## src/rtl/mc_rd_req_ctrl.sv

```systemverilog
// Read-request controller between address sources and the MIG app_* port.
// Buffers incoming read addresses, issues one read command per accepted
// address, and tags returned beats with the address of their burst, in order.
//
// Handshakes: a transfer happens on every cycle where valid and ready are both
// high (req_valid & mc_rd_rdy on the request side, app_en & app_rdy on the MIG
// side). Valid is never withdrawn and its payload never changes while waiting
// for ready. The return path has no ready: each beat is presented once.
module mc_rd_req_ctrl #(
    parameter int ADDR_W    = 31,
    parameter int DATA_W    = 128,
    parameter int REQ_DEPTH = 4,
    parameter int MAX_OUT   = 4
) (
    input  logic              clk,
    input  logic              rst,
    input  logic              req_valid,
    input  logic [ADDR_W-1:0] req_addr,
    output logic              mc_rd_rdy,
    output logic              app_en,
    output logic [2:0]        app_cmd,
    output logic [ADDR_W-1:0] app_addr,
    input  logic              app_rdy,
    input  logic [DATA_W-1:0] app_rd_data,
    input  logic              app_rd_data_valid,
    input  logic              app_rd_data_end,
    output logic              rd_valid,
    output logic [DATA_W-1:0] rd_data,
    output logic [ADDR_W-1:0] rd_addr,
    output logic              rd_last,
    output logic [2:0]        outstanding,
    output logic [15:0]       rd_count,
    output logic              err_unexp,
    output logic [1:0]        fsm_state
);

    localparam int RP_W = $clog2(REQ_DEPTH);
    localparam int TP_W = $clog2(MAX_OUT);
    localparam logic [RP_W:0] REQ_FULL = (RP_W+1)'(REQ_DEPTH);
    localparam logic [2:0]    OUT_MAX  = 3'(MAX_OUT);

    typedef enum logic [1:0] {
        IDLE  = 2'd0,
        ISSUE = 2'd1,
        STALL = 2'd2
    } state_t;

    state_t state, state_next;

    logic [ADDR_W-1:0] req_mem [REQ_DEPTH];
    logic [RP_W-1:0]   req_wp, req_rp;
    logic [RP_W:0]     req_cnt, req_cnt_next;

    logic [ADDR_W-1:0] tag_mem [MAX_OUT];
    logic [TP_W-1:0]   tag_wp, tag_rp;
    logic [2:0]        out_next;

    logic req_push, issue, beat_ok, tag_pop;

    assign req_push  = req_valid & mc_rd_rdy;
    assign issue     = app_en & app_rdy;
    // A beat is only accepted when some burst is waiting for it.
    assign beat_ok   = app_rd_data_valid & (outstanding != 3'd0);
    assign tag_pop   = beat_ok & app_rd_data_end;
    assign app_cmd   = 3'b001;
    assign fsm_state = state;

    // Next occupancy of both FIFOs; simultaneous push and pop cancel out.
    always_comb begin
        req_cnt_next = req_cnt;
        if (req_push && !issue)
            req_cnt_next = req_cnt + 1'b1;
        else if (!req_push && issue)
            req_cnt_next = req_cnt - 1'b1;
        out_next = outstanding;
        if (issue && !tag_pop)
            out_next = outstanding + 3'd1;
        else if (!issue && tag_pop)
            out_next = outstanding - 3'd1;
    end

    // Next state is chosen from next-cycle occupancies so app_en is registered.
    always_comb begin
        state_next = state;
        app_en     = 1'b0;
        app_addr   = '0;
        case (state)
            ISSUE: begin
                app_en   = 1'b1;
                app_addr = req_mem[req_rp];
            end
            default: begin
                app_en = 1'b0;
            end
        endcase
        if (out_next == OUT_MAX)
            state_next = STALL;
        else if (req_cnt_next == '0)
            state_next = IDLE;
        else
            state_next = ISSUE;
    end

    // State, pointers, counters and the registered request-side ready.
    always_ff @(posedge clk) begin
        if (rst) begin
            state       <= IDLE;
            req_wp      <= '0;
            req_rp      <= '0;
            req_cnt     <= '0;
            tag_wp      <= '0;
            tag_rp      <= '0;
            outstanding <= '0;
            mc_rd_rdy   <= 1'b0;
            rd_count    <= '0;
            err_unexp   <= 1'b0;
        end else begin
            state       <= state_next;
            req_cnt     <= req_cnt_next;
            outstanding <= out_next;
            mc_rd_rdy   <= (req_cnt_next != REQ_FULL);
            if (req_push) req_wp <= req_wp + 1'b1;
            if (issue) begin
                req_rp <= req_rp + 1'b1;
                tag_wp <= tag_wp + 1'b1;
            end
            if (tag_pop) begin
                tag_rp   <= tag_rp + 1'b1;
                rd_count <= rd_count + 16'd1;
            end
            if (app_rd_data_valid && outstanding == 3'd0)
                err_unexp <= 1'b1;
        end
    end

    // FIFO storage; contents are meaningless once pointers are reset.
    always_ff @(posedge clk) begin
        if (req_push) req_mem[req_wp] <= req_addr;
        if (issue)    tag_mem[tag_wp] <= app_addr;
    end

    // Return path: one-cycle registered copy of each accepted beat.
    always_ff @(posedge clk) begin
        if (rst) begin
            rd_valid <= 1'b0;
            rd_data  <= '0;
            rd_addr  <= '0;
            rd_last  <= 1'b0;
        end else begin
            rd_valid <= beat_ok;
            if (beat_ok) begin
                rd_data <= app_rd_data;
                rd_addr <= tag_mem[tag_rp];
                rd_last <= app_rd_data_end;
            end
        end
    end

endmodule

```

## config.mk

```make
export PLATFORM = asap7
export DESIGN_NAME = mc_rd_req_ctrl
export DESIGN_NICKNAME = d
export VERILOG_FILES = /design/src/rtl/mc_rd_req_ctrl.sv
export SDC_FILE = /design/constraint.sdc
export NUM_CORES = 1
export LEC_CHECK = 0
export ABC_AREA = 1
export BUFFER_PORTS_ARGS = -buffer_cell BUFx4_ASAP7_75t_R
export CAP_MARGIN = 20
export CORE_ASPECT_RATIO = 1.4
export CORE_MARGIN = 2
export CORE_UTILIZATION = 50
export CORNER = BC
export CTS_CLUSTER_DIAMETER = 20
export CTS_CLUSTER_SIZE = 24
export DETAILED_ROUTE_END_ITERATION = 12
export PLACE_DENSITY = 0.74
export SETUP_SLACK_MARGIN = 2.0
export SYNTH_ARGS = -nofsm -noshare
export SYNTH_HDL_FRONTEND = slang
export SYNTH_SLANG_ARGS = --single-unit
```

## constraint.sdc

```tcl
# times in ps, capacitances in fF
create_clock -name clk -period 450 [get_ports clk]
set_input_delay 90 -clock clk [delete_from_list [all_inputs] [get_ports clk]]
set_output_delay 90 -clock clk [all_outputs]
set_load 2 [all_outputs]
```

==> impl_metrics.json, run 1 <==
{
  "status": "complete, no violations",
  "netlist_instances": 2134,
  "yosysTopAreaCell": "DFFHQNx1",
  "grt_max_degree": 88,
  "synth-warning-count": 1,
  "grt_usage": 0.104,
  "cts_tree": "done",
  "cts_buffer_depth": 3,
  "arrival_ps": 330,
  "cp-endpoint": "app_addr[5]",
  "synth_seq_cells": 445,
  "fin_cells": 2585,
  "holdBufCountCts": 0,
  "cts_buffers": 22,
  "whs_path_depth": 2,
  "worstSetupEndpointType": "output port",
  "clk_latency_ps": 73,
  "finalCritPeriodShare": 0.934,
  "cts_resized": 0,
  "drt_iter0_markers": 354,
  "port_buffers": 380,
  "antenna_left": 0,
  "detailed_place_hpwl_um": 4810,
  "ys_seq_area_frac": 0.473,
  "reg2reg_to": "rd_data[78]",
  "start_kind": "flip-flop",
  "crit_type": "reg2out",
  "worst_pin_slew_ps": 222,
  "area_growth_pct": 15.0,
  "cap_viol_max_count": 0,
  "synth_top_area_share": 0.473,
  "path_clk_slew_ps": 14,
  "vias_per_cell": 7.31,
  "fin_tns_setup_ps": 0,
  "layout_setup_ws_ps": 29.5,
  "dpl.cell_count": 2560,
  "start_util": 0.505,
  "rsz0062_at_grt": "false",
  "drive_gt1_frac": 0.391,
  "setup_viol": 0,
  "wirelength_um": 6760,
  "fin_nets": 2545,
  "post-place-ws_ps": 128,
  "first_pass_iters": 4,
  "mostFrequentLayoutCell": "DFFHQNx1",
  "ir_drop_mv": 6.08,
  "grt-ovfl-total": 0,
  "synth.distinct_cells": 29,
  "grt_first_pass_wirelength_um": 10100,
  "die_w_um": 23.8,
  "final.min_clock_period_ps": 420,
  "postCtsSetupRepairBufs": 0,
  "place_congestion": 0.557,
  "fillers": 2775,
  "slew_headroom": 0.308,
  "cp.required_ps": 360,
  "hold_violations": 0,
  "r2r_slack_ps": 184,
  "crit_fanout": 37,
  "rr_worst_depth": 5,
  "core_area_um2": 543,
  "drv_slew": 0,
  "antenna_cells": 0,
  "grt_pass1_vias": 16900,
  "drc": 0,
  "post_drt_wl_per_cell_um": 2.62,
  "cts_max_level": 1,
  "cts_sinks": 445,
  "die-area_um2": 755,
  "ys_top_cells_by_area": "DFFHQNx1, OA21x2, AO21x1",
  "power_density_nw_per_um2": 18100,
  "vias": 18900,
  "layout_common_cells": "DFFHQNx1, OA21x2, BUFx4, AO21x1, INVx1",
  "fp.dieH_um": 31.7,
  "r2r_start": "outstanding[1]",
  "hp-class": "in2reg",
  "std_cell_rows": 102,
  "syn_area_per_cell_um2": 0.129,
  "clock.fmax_ghz": 2.38,
  "fin_skew_ps": 8.42,
  "leakagePower_nw": 203,
  "mappedNetlistArea_um2": 274,
  "ios": 384,
  "cts-root-buf": "BUFx8"
}
==> per-stage QoR <==
step / instance area [µm²] / power, W / util / hold slack, ps
2_1_floorplan: 274 / 0.00434 / - / 37.6
3_3_place_gp: 308 / 0.00483 / 0.567 / 39.0
3_5_place_dp: 308 / 0.00485 / 0.567 / 40.7
4_1_cts: 315 / 0.00575 / 0.581 / 31.8
5_1_grt: 315 / 0.00589 / 0.581 / 33.2
6_report: 315 / 0.00572 / 0.581 / 38.3
==> critical path, cell delays in order, from the launching register on <==
cell and delay (ps):
DFFHQNx2 80, BUFx6f 38, AO21x1 28, AO21x1 16, INVx1 6, OA21x2 20
BUFx4 22
==> cell usage after synthesis (all sizes together) <==
| cell | n |
|---|---|
| DFFHQN | 445 |
| OA21 | 423 |
| AO21 | 350 |
| INV | 271 |
| BUF | 187 |
| NOR2 | 155 |
| NAND2 | 150 |
| AND2 | 42 |
| AOI21 | 38 |
| AO221 | 31 |
| AND3 | 13 |
| OAI21 | 6 |
| NAND3 | 4 |
| OR3 | 3 |
| XOR2 | 3 |
| OA211 | 2 |
| OAI22 | 2 |
| OR2 | 2 |
| XNOR2 | 2 |
| AND5 | 1 |
| NOR3 | 1 |
| OR4 | 1 |
| TIEHI | 1 |
| TIELO | 1 |
==> layer usage <==
metal,vias up,GRT usage,wire [µm]
M4,168,0.0526,1050
M1,7374,-,-
M2,10200,0.243,2610
M7,-,0,0
M6,0,0,0
M5,0,0.0173,168
M3,1141,0.196,2940
==> kinds of logic (layout without fill, tap and decap cells) <==
| logic type | after synthesis | after routing | share of synthesized area |
|---|---|---|---|
| compound gates | 852 | 852 | 0.306 |
| xor+xnor | 5 | 5 | 0.00292 |
| buf+inv | 458 | 704 | 0.0959 |
| flops | 445 | 445 | 0.473 |
| other cells | 2 | 3 | 0.000319 |
| simple gates | 372 | 372 | 0.122 |
==> worst min-delay path by stage <==
stage	slack (ps)	startpoint	to
6_report	38	req_addr[10]	req_mem[0][10]
5_1_grt	33	req_addr[28]	req_mem[3][28]
4_1_cts	32	req_addr[24]	req_mem[2][24]
3_5_place_dp	41	rd_count[8]	rd_count[8]
3_3_place_gp	39	rd_count[8]	rd_count[8]
2_1_floorplan	38	rd_count[8]	rd_count[8]
==> sequential cells by signal (all words and copies together) (netlist names), 2 cells and up, named ones only <==
| register | cells |
|---|---|
| tag_mem | 124 |
| rd_addr | 31 |
| tag_wp | 2 |
| outstanding | 3 |
| req_rp | 2 |
| rd_data | 128 |
| req_cnt | 3 |
| fsm_state | 2 |
| rd_count | 16 |
| req_wp | 2 |
| req_mem | 124 |
| tag_rp | 2 |
==> power by group <==
part / internal [W] / total (W) / switching [W]
Combinational: 0.00120 / 0.00213 / 0.000930
Sequential: 0.00236 / 0.00265 / 0.000292
Clock: 0.000444 / 0.000932 / 0.000488
==> final cells by class <==
| cell class | instances | area, µm² | share of cell area |
|---|---|---|---|
| Tie cell | 3 | 0.131 | 0.000416 |
| Multi-Input combinational cell | 1229 | 118 | 0.375 |
| Clock buffer | 24 | 7.01 | 0.0222 |
| Tap cell | 204 | 5.95 | 0.0189 |
| Inverter | 271 | 12.0 | 0.0381 |
| Clock inverter | 1 | 0.321 | 0.00102 |
| Timing Repair Buffer | 408 | 41.8 | 0.133 |
| Sequential cell | 445 | 130 | 0.412 |
Power figures use the tool's default switching activity.
==> run 2, diff against run 1 <==
- CORE_ASPECT_RATIO: 1.4 -> 1.75
- MAX_ROUTING_LAYER: not set -> M5
==> impl_metrics.json, run 2 (synthesis results as in run 1) <==
{
  "status": "complete, no violations",
  "wirelength_um": 6700,
  "clk_latency_ps": 72,
  "std_cell_rows": 114,
  "port_buffers": 380,
  "die-area_um2": 759,
  "rsz0062_at_grt": "false",
  "cap_viol_max_count": 0,
  "grt-ovfl-total": 0,
  "cp_common_cell": "AO21x1",
  "path_clk_slew_ps": 15,
  "worst_pin_slew_ps": 294,
  "fp.dieH_um": 35.0,
  "clock.fmax_ghz": 2.54,
  "path_delay_family": "flip-flops",
  "die_w_um": 21.7,
  "vias_per_cell": 7.13,
  "post_drt_wl_per_cell_um": 2.57,
  "arrival_ps": 304,
  "crit_buf_inv": 3,
  "reg_top3": "rd_data: 128 flops, req_mem: 124 flops, tag_mem: 124 flops",
  "path_cells": "BUFx3, AO21x1, AO21x1, INVx1, OA21x2, BUFx4",
  "grt_usage": 0.133,
  "regMostFlops": "rd_data",
  "max_stage_delay_ps": 80,
  "cts_buffer_depth": 3,
  "finalCritPeriodShare": 0.875,
  "postCtsSetupRepairBufs": 0,
  "cts_resized": 0,
  "leakagePower_nw": 204,
  "crit_fanout": 25,
  "final_util": 0.584,
  "cts_sinks": 445,
  "grt_max_degree": 105,
  "routed-wl-m3_um": 3070,
  "ir_drop_mv": 5.68,
  "hp-class": "in2reg",
  "slew_headroom": 0.0820,
  "start_util": 0.506,
  "first_pass_iters": 4,
  "antenna_left": 0,
  "fin_nets": 2549,
  "largest_reg_flops": 128,
  "drv_slew": 0,
  "worstSetupEndpointType": "output port",
  "layout_common_cells": "DFFHQNx1, OA21x2, BUFx4, AO21x1, INVx1",
  "power_density_nw_per_um2": 18100,
  "ios": 384,
  "crit_slowest_cell": "DFFHQNx2",
  "wl_m4_um": 772,
  "area_growth_pct": 15.4,
  "cts-root-buf": "BUFx8",
  "setup_viol": 0,
  "final.min_clock_period_ps": 394,
  "place_congestion": 0.629,
  "drt-m2-wl_um": 2710,
  "cp.required_ps": 360,
  "drc": 0,
  "cts_max_level": 1,
  "detailed_place_hpwl_um": 4800,
  "grt_first_pass_wirelength_um": 10100,
  "drive_gt1_frac": 0.392,
  "start_kind": "flip-flop",
  "holdBufCountCts": 0,
  "cts_tree": "done",
  "fin_tns_setup_ps": 0,
  "core_area_um2": 542,
  "mostFrequentLayoutCell": "DFFHQNx1",
  "fin_skew_ps": 8.40,
  "grt_pass1_vias": 17000,
  "hold_violations": 0,
  "crit_type": "reg2out",
  "vias": 18600,
  "cts_buffers": 22,
  "antenna_cells": 0,
  "drt_iter0_markers": 335
}
[run 2: where the power goes]
| part | internal (W) | leakage (nW) | switching (W) |
|---|---|---|---|
| registers | 0.00236 | 66.8 | 0.000287 |
| clock network | 0.000444 | 7.16 | 0.000487 |
| logic | 0.00121 | 130 | 0.000930 |
| total | 0.00401 | 204 | 0.00171 |
[run 2: metal layers]
metal | track usage | vias to the layer above | part of all wire
M1 | - | 7382 | -
M2 | 0.236 | 10100 | 0.40
M3 | 0.203 | 986 | 0.46
M4 | 0.0435 | 132 | 0.12
M5 | 0.0169 | 0 | 0.022
M6 | - | 0 | 0
M7 | - | - | 0
[run 2: cell type report]
| class | instances | area [µm²] |
|---|---|---|
| Clock buffer | 24 | 7.01 |
| Clock inverter | 1 | 0.321 |
| Fill cell | 2780 | 225 |
| Inverter | 271 | 12.0 |
| Multi-Input combinational cell | 1229 | 118 |
| Sequential cell | 445 | 130 |
| Tap cell | 228 | 6.65 |
| Tie cell | 3 | 0.131 |
| Timing Repair Buffer | 412 | 42.3 |
[run 2: final timing paths]
| kind | start | to | slack (ps) | cells past startpoint |
|---|---|---|---|---|
| min | req_addr[26] | req_mem[2][26] | 38 | 2 |
| max reg2reg | outstanding[1] | rd_data[109] | 165 | 5 |
| min reg2reg | rd_count[8] | rd_count[8] | 39 | 1 |
| max | flip-flop | app_addr[17] | 56 | 6 |
[run 2: per-stage QoR]
| stage | cell area [µm²] | hold WS (ps) | instances | setup WS [ps] | total power (W) |
|---|---|---|---|---|---|
| 6_report | 317 | 37.8 | 2613 | 56.0 | 0.00572 |
| 5_1_grt | 317 | 34.7 | 2613 | 45.6 | 0.00589 |
| 4_1_cts | 317 | 32.0 | 2613 | 58.2 | 0.00574 |
| 3_5_place_dp | 309 | 39.5 | 2588 | 136 | 0.00484 |
| 3_3_place_gp | 309 | 39.2 | 2588 | 137 | 0.00482 |
| 2_1_floorplan | 274 | 37.6 | 2135 | 207 | 0.00434 |
==> run 3, diff against run 2 <==
- BUFFER_PORTS_ARGS: -buffer_cell BUFx4_ASAP7_75t_R -> -buffer_cell BUFx2_ASAP7_75t_R
- CAP_MARGIN: 20 -> 10
==> impl_metrics.json, run 3 (synthesis results as in run 1) <==
{
  "reg_top3": "rd_data: 128 flops, req_mem: 124 flops, tag_mem: 124 flops",
  "fp.dieH_um": 35.0,
  "ir_drop_mv": 5.14,
  "place_congestion": 0.628,
  "detailed_place_hpwl_um": 4720,
  "die-area_um2": 759,
  "p_int_w": 0.00387,
  "wirelength_um": 6610,
  "start_kind": "flip-flop",
  "antenna_left": 0,
  "crit_fanout": 62,
  "largest_reg_flops": 128,
  "clk_latency_ps": 72,
  "power_switching_w": 0.00170,
  "status": "complete, no violations",
  "hold_start": "req_addr[26]",
  "fin_nets": 2544,
  "hp-class": "in2reg",
  "pwr-share-seq": 0.475,
  "hold_violations": 0,
  "postCtsSetupRepairBufs": 0,
  "grt-ovfl-total": 0,
  "drive_gt1_frac": 0.391,
  "cts-root-buf": "BUFx8",
  "final.min_clock_period_ps": 394,
  "finalCritPeriodShare": 0.876,
  "mostFrequentLayoutCell": "DFFHQNx1",
  "area_growth_pct": 11.2,
  "grt_usage": 0.131,
  "cts_sinks": 445,
  "cts_resized": 0,
  "grt_max_degree": 82,
  "holdBufCountCts": 0,
  "port_buffers": 380,
  "reg2reg_to": "rd_data[90]",
  "cts_buffer_depth": 3,
  "first_pass_iters": 4,
  "arrival_ps": 304,
  "rr_worst_depth": 5,
  "whs_path_depth": 2,
  "r2r_start": "outstanding[1]",
  "drt_iter0_markers": 334,
  "ios": 384,
  "drc": 0,
  "setup_viol": 0,
  "cts_tree": "done",
  "hold_end": "req_mem[3][26]",
  "antenna_cells": 0,
  "vias": 18700,
  "worst_pin_slew_ps": 229,
  "worstSetupEndpointType": "output port",
  "core_area_um2": 542,
  "fin_skew_ps": 8.24,
  "path_clk_slew_ps": 16,
  "power_density_nw_per_um2": 18300,
  "final_util": 0.563,
  "crit_type": "reg2out",
  "sw_frac_of_total": 0.306,
  "rsz0062_at_grt": "false",
  "die_w_um": 21.7,
  "vias_per_cell": 7.16,
  "clock.fmax_ghz": 2.54,
  "drv_slew": 0,
  "r2r_slack_ps": 138,
  "start_util": 0.506,
  "cts_max_level": 1,
  "grt_first_pass_wirelength_um": 9920,
  "cap_viol_max_count": 0,
  "post_drt_wl_per_cell_um": 2.54,
  "cp.required_ps": 360,
  "regMostFlops": "rd_data",
  "std_cell_rows": 114,
  "p_comb_frac": 0.358,
  "slew_headroom": 0.285,
  "fin_tns_setup_ps": 0,
  "grt_pass1_vias": 16800,
  "leakagePower_nw": 191,
  "pwr-share-clk": 0.167,
  "cts_buffers": 22,
  "layout_common_cells": "DFFHQNx1, OA21x2, BUFx2, AO21x1, INVx1"
}
==> run 3: how the worst max path moves through the flow <==
| stage | depth (start not counted) | start | slack, ps | end |
|---|---|---|---|---|
| 5_1_grt | 5 | flip-flop | 44 | app_addr[5] |
| 6_report | 5 | flip-flop | 56 | app_addr[5] |
| 4_1_cts | 6 | flip-flop | 66 | app_addr[1] |
| 2_1_floorplan | 7 | flip-flop | 207 | app_addr[21] |
| 3_3_place_gp | 7 | app_rd_data_valid | 137 | rd_addr[9] |
| 3_5_place_dp | 7 | app_rd_data_valid | 134 | rd_addr[9] |
==> run 3: worst max-delay path, stage by stage (launching register included) <==
cell	delay (ps)
DFFHQNx2	45
INVx2	49
AO21x1	43
AOI21x1	10
OA21x2	25
BUFx2	19
==> run 3: cell type report <==
type,instances,area (µm²)
Inverter,271,12.0
Clock inverter,1,0.321
Clock buffer,24,7.01
Timing Repair Buffer,407,30.7
Sequential cell,445,130
Fill cell,2760,237
Tap cell,228,6.65
Multi-Input combinational cell,1229,118
Tie cell,3,0.131
==> run 3: power by group through the flow <==
stage	sequential [W]	clock, W	combinational (W)
detailed placement	0.00270	0	0.00200
global route	0.00267	0.000979	0.00210
CTS	0.00265	0.000943	0.00201
global placement	0.00269	0	0.00198
finish	0.00264	0.000931	0.00199
floorplan	0.00267	0	0.00167
==> run 3: stage by stage <==
stage | total power (W) | cells | setup WS [ps] | cell area, µm² | hold WS, ps
after CTS | 0.00560 | 2608 | 66.3 | 305 | 28.4
after floorplan | 0.00434 | 2135 | 207 | 274 | 37.6
final | 0.00557 | 2608 | 55.6 | 305 | 33.4
after detailed placement | 0.00470 | 2583 | 134 | 298 | 39.4
after global routing | 0.00574 | 2608 | 43.6 | 305 | 29.3
after global placement | 0.00467 | 2583 | 137 | 298 | 38.7
==> run 3: per-layer routing <==
layer | track usage | wire (µm) | vias to the layer above
M6 | - | 0 | 0
M3 | 0.199 | 3050 | 1092
M7 | - | 0 | -
M1 | - | - | 7372
M5 | 0.0176 | 155 | 0
M2 | 0.232 | 2580 | 10100
M4 | 0.0421 | 822 | 132
